--- config.mk ---
export PLATFORM = asap7
export DESIGN_NAME = lc4_divider_iter
export DESIGN_NICKNAME = d
export VERILOG_FILES = /design/src/rtl/lc4_divider_iter_pkg.sv /design/src/rtl/cla16.sv /design/src/rtl/lc4_divider_step.sv /design/src/rtl/lc4_divider_iter.sv
export SDC_FILE = /design/constraint.sdc
export NUM_CORES = 1
export LEC_CHECK = 0
export ABC_AREA = 1
export BUFFER_PORTS_ARGS = -buffer_cell BUFx2_ASAP7_75t_R
export CELL_PAD_IN_SITES_DETAIL_PLACEMENT = 0
export CELL_PAD_IN_SITES_GLOBAL_PLACEMENT = 1
export CORE_MARGIN = 1
export CORE_UTILIZATION = 30
export CORNER = TC
export DETAILED_ROUTE_END_ITERATION = 8
export PLACE_DENSITY = 0.69
export SETUP_SLACK_MARGIN = 15.0
export SLEW_MARGIN = 20
export SYNTH_ARGS = -nofsm -noshare
export SYNTH_HDL_FRONTEND = slang
export SYNTH_SLANG_ARGS = --single-unit
--- constraint.sdc ---
# times in ps, capacitances in fF
create_clock -name clk -period 510 [get_ports clk]
set_clock_uncertainty 10 [all_clocks]
set_input_delay 25.5 -clock clk [delete_from_list [all_inputs] [get_ports clk]]
set_output_delay 25.5 -clock clk [all_outputs]
set_load 2 [all_outputs]
--- src/rtl/lc4_divider_iter_pkg.sv ---
// lc4_divider_iter_pkg
// Shared definitions for the iterative LC4 divider: FSM state encodings
// and the iteration count of one restoring divide.
package lc4_divider_iter_pkg;

  typedef enum logic [1:0] {
    ST_IDLE = 2'd0,
    ST_BUSY = 2'd1,
    ST_DONE = 2'd2
  } state_t;

  // One quotient bit per iteration, so one iteration per operand bit.
  localparam int DIV_ITERS = 16;

  // Counter value seen on the final iteration (counter starts at 0).
  localparam logic [3:0] LAST_ITER = 4'(DIV_ITERS - 1);

endpackage

--- src/rtl/cla16.sv ---
// cla16
// 16-bit carry-lookahead adder: four 4-bit lookahead groups whose group
// generate/propagate terms feed a second lookahead level for the group carries.
// Ports:
//   a, b  in  16  addends
//   cin   in  1   carry in
//   sum   out 16  a + b + cin (low 16 bits)
//   cout  out 1   carry out of bit 15
module cla16 (
  input  logic [15:0] a,
  input  logic [15:0] b,
  input  logic        cin,
  output logic [15:0] sum,
  output logic        cout
);

  logic [15:0] g_s;
  logic [15:0] p_s;
  logic [3:0]  gg_s;
  logic [3:0]  gp_s;
  logic [16:0] c_s;

  // Bit and group generate/propagate, group carries, then in-group carries.
  always_comb begin
    g_s  = a & b;
    p_s  = a ^ b;
    gg_s = 4'd0;
    gp_s = 4'd0;
    c_s  = 17'd0;
    c_s[0] = cin;
    for (int k = 0; k < 4; k++) begin
      gp_s[k] = &p_s[4*k +: 4];
      gg_s[k] = g_s[4*k+3]
              | (p_s[4*k+3] & g_s[4*k+2])
              | (p_s[4*k+3] & p_s[4*k+2] & g_s[4*k+1])
              | (p_s[4*k+3] & p_s[4*k+2] & p_s[4*k+1] & g_s[4*k]);
    end
    for (int k = 0; k < 4; k++) begin
      c_s[4*k+4] = gg_s[k] | (gp_s[k] & c_s[4*k]);
    end
    for (int k = 0; k < 4; k++) begin
      c_s[4*k+1] = g_s[4*k] | (p_s[4*k] & c_s[4*k]);
      c_s[4*k+2] = g_s[4*k+1] | (p_s[4*k+1] & g_s[4*k])
                 | (p_s[4*k+1] & p_s[4*k] & c_s[4*k]);
      c_s[4*k+3] = g_s[4*k+2] | (p_s[4*k+2] & g_s[4*k+1])
                 | (p_s[4*k+2] & p_s[4*k+1] & g_s[4*k])
                 | (p_s[4*k+2] & p_s[4*k+1] & p_s[4*k] & c_s[4*k]);
    end
    sum  = p_s ^ c_s[15:0];
    cout = c_s[16];
  end

endmodule

--- src/rtl/lc4_divider_step.sv ---
// lc4_divider_step
// One combinational iteration of restoring division.
// Ports:
//   rem       in  16  partial remainder
//   dvd       in  16  dividend shift register (MSB is the next bit down)
//   dsr       in  16  divisor
//   rem_next  out 16  partial remainder after this iteration
//   dvd_next  out 16  dividend shifted left by one
//   qbit      out 1   quotient bit produced by this iteration
module lc4_divider_step (
  input  logic [15:0] rem,
  input  logic [15:0] dvd,
  input  logic [15:0] dsr,
  output logic [15:0] rem_next,
  output logic [15:0] dvd_next,
  output logic        qbit
);

  logic [16:0] trial_s;
  logic [15:0] diff_s;
  logic        no_borrow_s;
  logic        ge_s;

  assign trial_s  = {rem, dvd[15]};
  assign dvd_next = {dvd[14:0], 1'b0};

  // trial[15:0] - dsr as trial + ~dsr + 1; carry out is 1 when no borrow.
  cla16 u_sub (
    .a   (trial_s[15:0]),
    .b   (~dsr),
    .cin (1'b1),
    .sum (diff_s),
    .cout(no_borrow_s)
  );

  // 17-bit compare trial >= {0,dsr}: a set trial MSB already exceeds any
  // 16-bit divisor, otherwise the low-half borrow decides.
  always_comb begin
    ge_s = trial_s[16] | no_borrow_s;
    if (ge_s) begin
      rem_next = diff_s;
      qbit     = 1'b1;
    end else begin
      rem_next = trial_s[15:0];
      qbit     = 1'b0;
    end
  end

endmodule

--- src/rtl/lc4_divider_iter.sv ---
// lc4_divider_iter
// Multi-cycle 16-bit unsigned divider (restoring, one quotient bit per cycle).
// A request is taken in IDLE, iterated 16 times in BUSY, and the result is
// presented with a one-cycle o_valid pulse in DONE. Divide by zero yields 0 r 0.
// Ports:
//   clk          in  1   clock, rising edge
//   rst          in  1   synchronous active-high reset
//   i_valid      in  1   request valid
//   i_ready      out 1   high exactly in IDLE
//   i_dividend   in  16  dividend, sampled on accept
//   i_divisor    in  16  divisor, sampled on accept
//   o_valid      out 1   one-cycle result pulse
//   o_quotient   out 16  quotient, held until next o_valid
//   o_remainder  out 16  remainder, held until next o_valid
module lc4_divider_iter
  import lc4_divider_iter_pkg::*;
#(
  parameter int WIDTH = 16
) (
  input  logic             clk,
  input  logic             rst,
  input  logic             i_valid,
  output logic             i_ready,
  input  logic [WIDTH-1:0] i_dividend,
  input  logic [WIDTH-1:0] i_divisor,
  output logic             o_valid,
  output logic [WIDTH-1:0] o_quotient,
  output logic [WIDTH-1:0] o_remainder
);

  state_t           state_r;
  logic [3:0]       cnt_r;
  logic [WIDTH-1:0] dvd_r;
  logic [WIDTH-1:0] dsr_r;
  logic [WIDTH-1:0] rem_r;
  logic [WIDTH-1:0] quo_r;

  logic [WIDTH-1:0] rem_next_s;
  logic [WIDTH-1:0] dvd_next_s;
  logic             qbit_s;
  logic [WIDTH-1:0] quo_next_s;

  assign i_ready    = (state_r == ST_IDLE);
  assign quo_next_s = {quo_r[WIDTH-2:0], qbit_s};

  lc4_divider_step u_step (
    .rem     (rem_r),
    .dvd     (dvd_r),
    .dsr     (dsr_r),
    .rem_next(rem_next_s),
    .dvd_next(dvd_next_s),
    .qbit    (qbit_s)
  );

  // Divider FSM, iteration counter, operand and result registers.
  always_ff @(posedge clk) begin
    if (rst) begin
      state_r     <= ST_IDLE;
      cnt_r       <= 4'd0;
      dvd_r       <= '0;
      dsr_r       <= '0;
      rem_r       <= '0;
      quo_r       <= '0;
      o_valid     <= 1'b0;
      o_quotient  <= '0;
      o_remainder <= '0;
    end else begin
      case (state_r)
        ST_IDLE: begin
          o_valid <= 1'b0;
          // i_ready is high in IDLE, so i_valid alone means accept here.
          if (i_valid) begin
            dvd_r   <= i_dividend;
            dsr_r   <= i_divisor;
            rem_r   <= '0;
            quo_r   <= '0;
            cnt_r   <= 4'd0;
            state_r <= ST_BUSY;
          end else begin
            state_r <= ST_IDLE;
          end
        end
        ST_BUSY: begin
          dvd_r <= dvd_next_s;
          rem_r <= rem_next_s;
          quo_r <= quo_next_s;
          cnt_r <= cnt_r + 4'd1;
          if (cnt_r == LAST_ITER) begin
            state_r <= ST_DONE;
            o_valid <= 1'b1;
            // Results come from this final iteration, not the stale registers.
            if (dsr_r == '0) begin
              o_quotient  <= '0;
              o_remainder <= '0;
            end else begin
              o_quotient  <= quo_next_s;
              o_remainder <= rem_next_s;
            end
          end else begin
            state_r <= ST_BUSY;
            o_valid <= 1'b0;
          end
        end
        ST_DONE: begin
          o_valid <= 1'b0;
          state_r <= ST_IDLE;
        end
        default: begin
          o_valid <= 1'b0;
          state_r <= ST_IDLE;
        end
      endcase
    end
  end

endmodule

**Word level (Yosys, flattened, before mapping)**

Index checks and enable logic that the tools add are counted.
Widths: inputs -> output; s select.

- Register bits after elaboration: 102
- Output and inout bits: 34
- Word-level logic and storage cells: 141

- $add $sub $neg: 1
- Equality and inequality tests: 3
- Mux-type cells: 15
- Bitwise gates (word level): 102
- Reduce and logical (&&, ||, !) cells: 11

Operators by type and width:

| kind | number |
|---|---|
| $mux 16 | 5 |
| $pmux 16 s2 | 2 |
| $and 1x1->1 | 56 |
| $or 1x1->1 | 41 |
| $xor 16x16->16 | 2 |
| $pmux 15 s2 | 1 |
| $and 16x16->16 | 1 |
| $logic_not 16->1 | 1 |
| $not 16->16 | 1 |
| $reduce_and 4->1 | 4 |
| $pmux 4 s2 | 1 |
| $reduce_and 2->1 | 3 |
| $add 4x1->4 const B | 1 |
| $eq 4x4->1 const B | 1 |
| $mux 4 | 1 |
| $pmux 2 s2 | 1 |
| $mux 1 | 3 |
| $eq 2x1->1 const B | 1 |
| $logic_not 2->1 | 1 |
| $mux 2 | 1 |
| $ne 2x2->1 const B | 1 |
| $reduce_bool 2->1 | 1 |
| $reduce_or 2->1 | 1 |
| $not 1->1 | 1 |

**Logic depth before layout (Yosys ltp)**

- Depth in word-level cells: 16
- Gate-level depth with buffers: 14

**Cells and area by module**

A second synthesis with hierarchy kept.

- Cells, all modules: 740
- Area total of the unflattened synthesis: 89.157 µm²

By module, submodules not included:

| module | instances | cells each | area an instance (µm²) |
|---|---|---|---|
| lc4_divider_iter | 1 | 545 | 70.567 |
| cla16 | 1 | 105 | 11.197 |
| lc4_divider_step | 1 | 90 | 7.392 |

**Worst setup path after synthesis**

OpenSTA, ideal clock, no wires.

- Path kind: reg-to-reg
- From: reg dsr_r[2]
- To: reg o_remainder[7]
- Data arrival time: 343.0 ps
- Required time: 481.1 ps
- Path slack: 138.1 ps
- Stages on the path, launching flop included: 14
- Period minus slack after synthesis: 371.9 ps
- Cells stage by stage: DFFHQNx1 XOR2x2 NOR2x2 NAND2x1 INVx1 NOR2x1 FAx1 INVx1 OR2x2 AO22x1 XNOR2x2 NOR2x1 NOR2x1 OAI22x1

- Word-level cells in the longest chain between the ends: 16
- Elaborated cells between the ends (all ways): 26
- Classes of those cells: mux (2); bitwise (22); reduce/logical (2)

RTL lines:

| item | RTL line | text |
|---|---|---|
| start, declared | lc4_divider_iter.sv:34 | `logic [WIDTH-1:0] dsr_r;` |
| start signal, assigned | lc4_divider_iter.sv:74 | `dsr_r <= i_divisor;` |
| $not 16->16 | lc4_divider_step.sv:30 | `.b (~dsr),` |
| $and 16x16->16 or $xor 16x16->16 (tied branches) | cla16.sv:25, cla16.sv:26 |  |
| $and 1x1->1 (on tied branches) | cla16.sv:34, cla16.sv:35, cla16.sv:36 |  |
| $or 1x1->1, or another cell as far along | cla16.sv:34 | `\| (p_s[4*k+3] & g_s[4*k+2])` |
| $or 1x1->1 or $and 1x1->1 (tied branches) | cla16.sv:35, cla16.sv:36 |  |
| $or 1x1->1 | cla16.sv:36 | `\| (p_s[4*k+3] & p_s[4*k+2] & p_s[4*k+1] & g_s[4*k]);` |
| $or 1x1->1 | cla16.sv:39 | `c_s[4*k+4] = gg_s[k] \| (gp_s[k] & c_s[4*k]);` |
| $and 1x1->1 | cla16.sv:39 |  |
| $or 1x1->1 | cla16.sv:39 |  |
| $and 1x1->1 | cla16.sv:39 |  |
| $or 1x1->1 | cla16.sv:39 |  |
| $and 1x1->1 | cla16.sv:39 |  |
| $or 1x1->1 | cla16.sv:39 |  |
| $or 1x1->1 | lc4_divider_step.sv:39 | `ge_s = trial_s[16] \| no_borrow_s;` |
| $mux 16 | lc4_divider_step.sv:40 | `if (ge_s) begin` |
| $mux 16 * | lc4_divider_iter.sv:92 | `if (dsr_r == '0) begin` |
| end signal, assigned | lc4_divider_iter.sv:97 | `o_remainder <= rem_next_s;` |
| end, declared | lc4_divider_iter.sv:28 | `output logic [WIDTH-1:0] o_remainder` |

Mark *: on every way between the ends. The rest lies on a longest branch, timed or not.
A chain may end at the register's enable or synchronous reset.

**Worst setup path in the final report**

- From: reg rem_r[2]
- To: reg o_remainder[15]

- Word-level cells in the longest chain between the ends: 15
- Elaborated cells between the ends (all ways): 24
- Classes of those cells: mux (2); bitwise (21); reduce/logical (1)

RTL lines:

| item | RTL line | text |
|---|---|---|
| start, declared | lc4_divider_iter.sv:35 | `logic [WIDTH-1:0] rem_r;` |
| start signal, assigned | lc4_divider_iter.sv:85 | `rem_r <= rem_next_s;` |
| $xor 16x16->16 | cla16.sv:26 | `p_s = a ^ b;` |
| $and 1x1->1 (on tied branches) | cla16.sv:34, cla16.sv:35, cla16.sv:36 |  |
| $or 1x1->1, or another cell as far along | cla16.sv:34 |  |
| $or 1x1->1 or $and 1x1->1 (tied branches) | cla16.sv:35, cla16.sv:36 |  |
| $or 1x1->1 | cla16.sv:36 |  |
| $or 1x1->1 * | cla16.sv:39 |  |
| $and 1x1->1 * | cla16.sv:39 |  |
| $or 1x1->1 * | cla16.sv:39 |  |
| $and 1x1->1 * | cla16.sv:39 |  |
| $or 1x1->1 * | cla16.sv:39 |  |
| $and 1x1->1 (on tied branches) | cla16.sv:47, cla16.sv:39 |  |
| $or 1x1->1 (on tied branches) | cla16.sv:47, cla16.sv:39 |  |
| $xor 16x16->16 or $or 1x1->1 (tied branches) | cla16.sv:49, lc4_divider_step.sv:39 |  |
| $mux 16 * | lc4_divider_step.sv:40 |  |
| $mux 16 * | lc4_divider_iter.sv:92 |  |

Marks and branches as above.

==> reports/results.tsv <==
metric	value	unit
Syn Inst Count	659	
# rows	61	
Max VDD drop	3660	uV
I/O pin cnt	69	
Static Leak	86.2	nW
Tot Pwr	687	uW
Final Cell Area	97.1	sq um
clock slew at reported path FFs	37	ps
CTS tree	built	
Syn-to-layout area delta	17.2	%
DR pass1 iterations	4	
Fin Hold WS	5.24	ps
Post-Syn Area	82.8	sq um
Post-CTS Setup Inserts	0	
critical-path cell list	XOR2x1 > NOR2x2 > NAND2x1 > AOI21x1 > OAI21x1 > AOI21x1 > NOR2x2 > NAND2x2 > NOR2x1 > OAI21x1 > AOI21x1	
detailed-route via count	5720	
first-pass GRT wire length	2.71	mm
drt via density	6.28	
Core Box Area	273	sq um
final antenna-violating net count	0	
initial core utilization	30.3	%
most frequent cells in the layout	BUFx2, INVx1, DFFHQNx1	
most frequent CP cell	AOI21x1	
most common cell after layout, fill and taps aside	BUFx2	
Routed WL	1.69	mm
Die Y	18.6	um
WS Path Type	register to register	
setup TNS	0	ps
Chip Width	18.6	um
worst slew pin tran	228	ps
library cells used by synthesis	37	
DP Area	89.3	sq um
Sink Count	102	
grt ovf	0	
RSZ-0062 raised after global routing	false	
Synth Area per Inst	0.126	sq um
Synth Register Bits	102	
min Tclk post-route	423	ps
Final Hold Viols	0	
largest net degree at the start of global routing	68	
Root Buffer	BUFx4	
drt drc	0	
status	finished, final reports clean	
yosys warns	1	
P per Cell Area	7080	nW/um^2
Tcrit/Tclk final	82.9	%
wire per inst	1.86	um
Inserted Clock Buffers	9	
full die area	346	sq um
Max Cap Viol	0	
fin nets	823	
Slowest cell on crit path	DFFHQNx1	
Final Wtd Congestion	0.525	
Ant. Diodes	0	
All-Layer GR Usage	6.15	%
sequential share of the synthesized area	35.9	%
Slew headroom	28.8	%
crit-path max FO	18	
critical path required time	563	ps
CP Launch Type	register	
PortBufs	68	
Setup crit end kind	register	
max frequency	2360	MHz
initial drt markers	97	
vias in the first global route	5613	
final max-slew violation count	0	
Clock Latency Late Sink	72	ps
share of layout cells above drive strength 1	40.1	%
Worst Path Arrival	476	ps
H-tree depth	3	
syn_nets	698	
deepest clock path buffer count	2	
Hold WC Path Type	primary input to register	
Detailed Place HPWL	1.15	mm
setup violators final	0	
Worst path max stage delay	89	ps
worst max-delay path, delay by kind of cell (launching register included):
family          cells  cell delay (ps)
xor+xnor            1               42
flops               1               89
simple gates        5              163
compound gates      5              109
power breakdown:
part | internal [mW] | switching, mW
combinational | 0.109 | 0.163
clock | 0.0450 | 0.101
sequential | 0.253 | 0.0160
total | 0.407 | 0.281
path summary, 6_finish.rpt:
kind / start / to / slack [ps] / cells past startpoint
setup / recovery: rem_r[2] / o_remainder[15] / 87 / 11
hold / removal: i_dividend[5] / dvd_r[5] / 5 / 4
setup reg to reg: rem_r[2] / o_remainder[15] / 87 / 11
hold reg to reg: o_remainder[4] / o_remainder[4] / 42 / 1
cell usage after synthesis, drive strengths merged:
| master | count | area share [%] |
|---|---|---|
| XNOR2 | 14 | 2.7 |
| FA | 4 | 0.99 |
| OA211 | 17 | 2.4 |
| INV | 111 | 6.0 |
| OAI22 | 7 | 1.2 |
| NAND3 | 3 | 0.58 |
| NOR3 | 1 | 0.35 |
| DFFHQN | 102 | 36 |
| AO32 | 18 | 2.5 |
| AND2 | 40 | 4.4 |
| AO21 | 21 | 2.2 |
| XOR2 | 10 | 2.0 |
| AND5 | 2 | 0.28 |
| OR2 | 8 | 0.85 |
| BUF | 34 | 3.6 |
| NAND2 | 53 | 5.8 |
| AOI221 | 2 | 0.49 |
| MAJ | 3 | 0.48 |
| OAI21 | 38 | 5.4 |
| AND3 | 3 | 0.32 |
| OA21 | 36 | 4.4 |
| AOI21 | 41 | 5.8 |
| AO22 | 15 | 2.4 |
| NOR2 | 74 | 8.7 |
| AND4 | 2 | 0.25 |
per-stage QoR:
stage / worst slack, ps / std cells / utilization, %
after floorplan: 138 / 659 / -
after global placement: 98.0 / 825 / 32.7
after detailed placement: 94.3 / 825 / 32.7
after CTS: 86.6 / 911 / 35.5
after global routing: 68.0 / 911 / 35.5
final: 87.1 / 911 / 35.5
flip-flops by register name (all words and copies together), names as in the netlist:
| name | count |
|---|---|
| dsr_r | 16 |
| dvd_r | 16 |
| o_quotient | 16 |
| o_remainder | 16 |
| rem_r | 16 |
| quo_r | 15 |
| cnt_r | 4 |
| state_r | 2 |
| o_valid | 1 |
what timing repair did:
| item | CTS | global route |
|---|---|---|
| hold buffers | 70 | 0 |
| hold endpoints to repair | 32 | 0 |
| resized for setup | 0 | 0 |
cell type report:
type	count	area (sq um)
tap	122	3.56
multi-input combinational	412	45.1
timing repair buffer	148	11.0
clock inverter	7	1.75
inverter	111	5.02
fill	1403	176
sequential	102	29.7
clock buffer	9	0.919
per-layer routing:
layer | global-route usage [%] | wire (um)
M7 | 0 | 0
M4 | 1.94 | 89
M6 | 0 | 0
M5 | 1.32 | 38
M2 | 15.0 | 775
M3 | 11.9 | 789
cells by family after synthesis:
kind of cell,synth area share [%]
XOR/XNOR,4.68
AND/OR/NAND/NOR,21.5
buffers and inverters,9.62
adder cells (fa/ha/maj),1.46
AO/OA/AOI/OAI,26.8
flip-flops,35.9
Note: power is estimated with default switching activity, not from simulation.
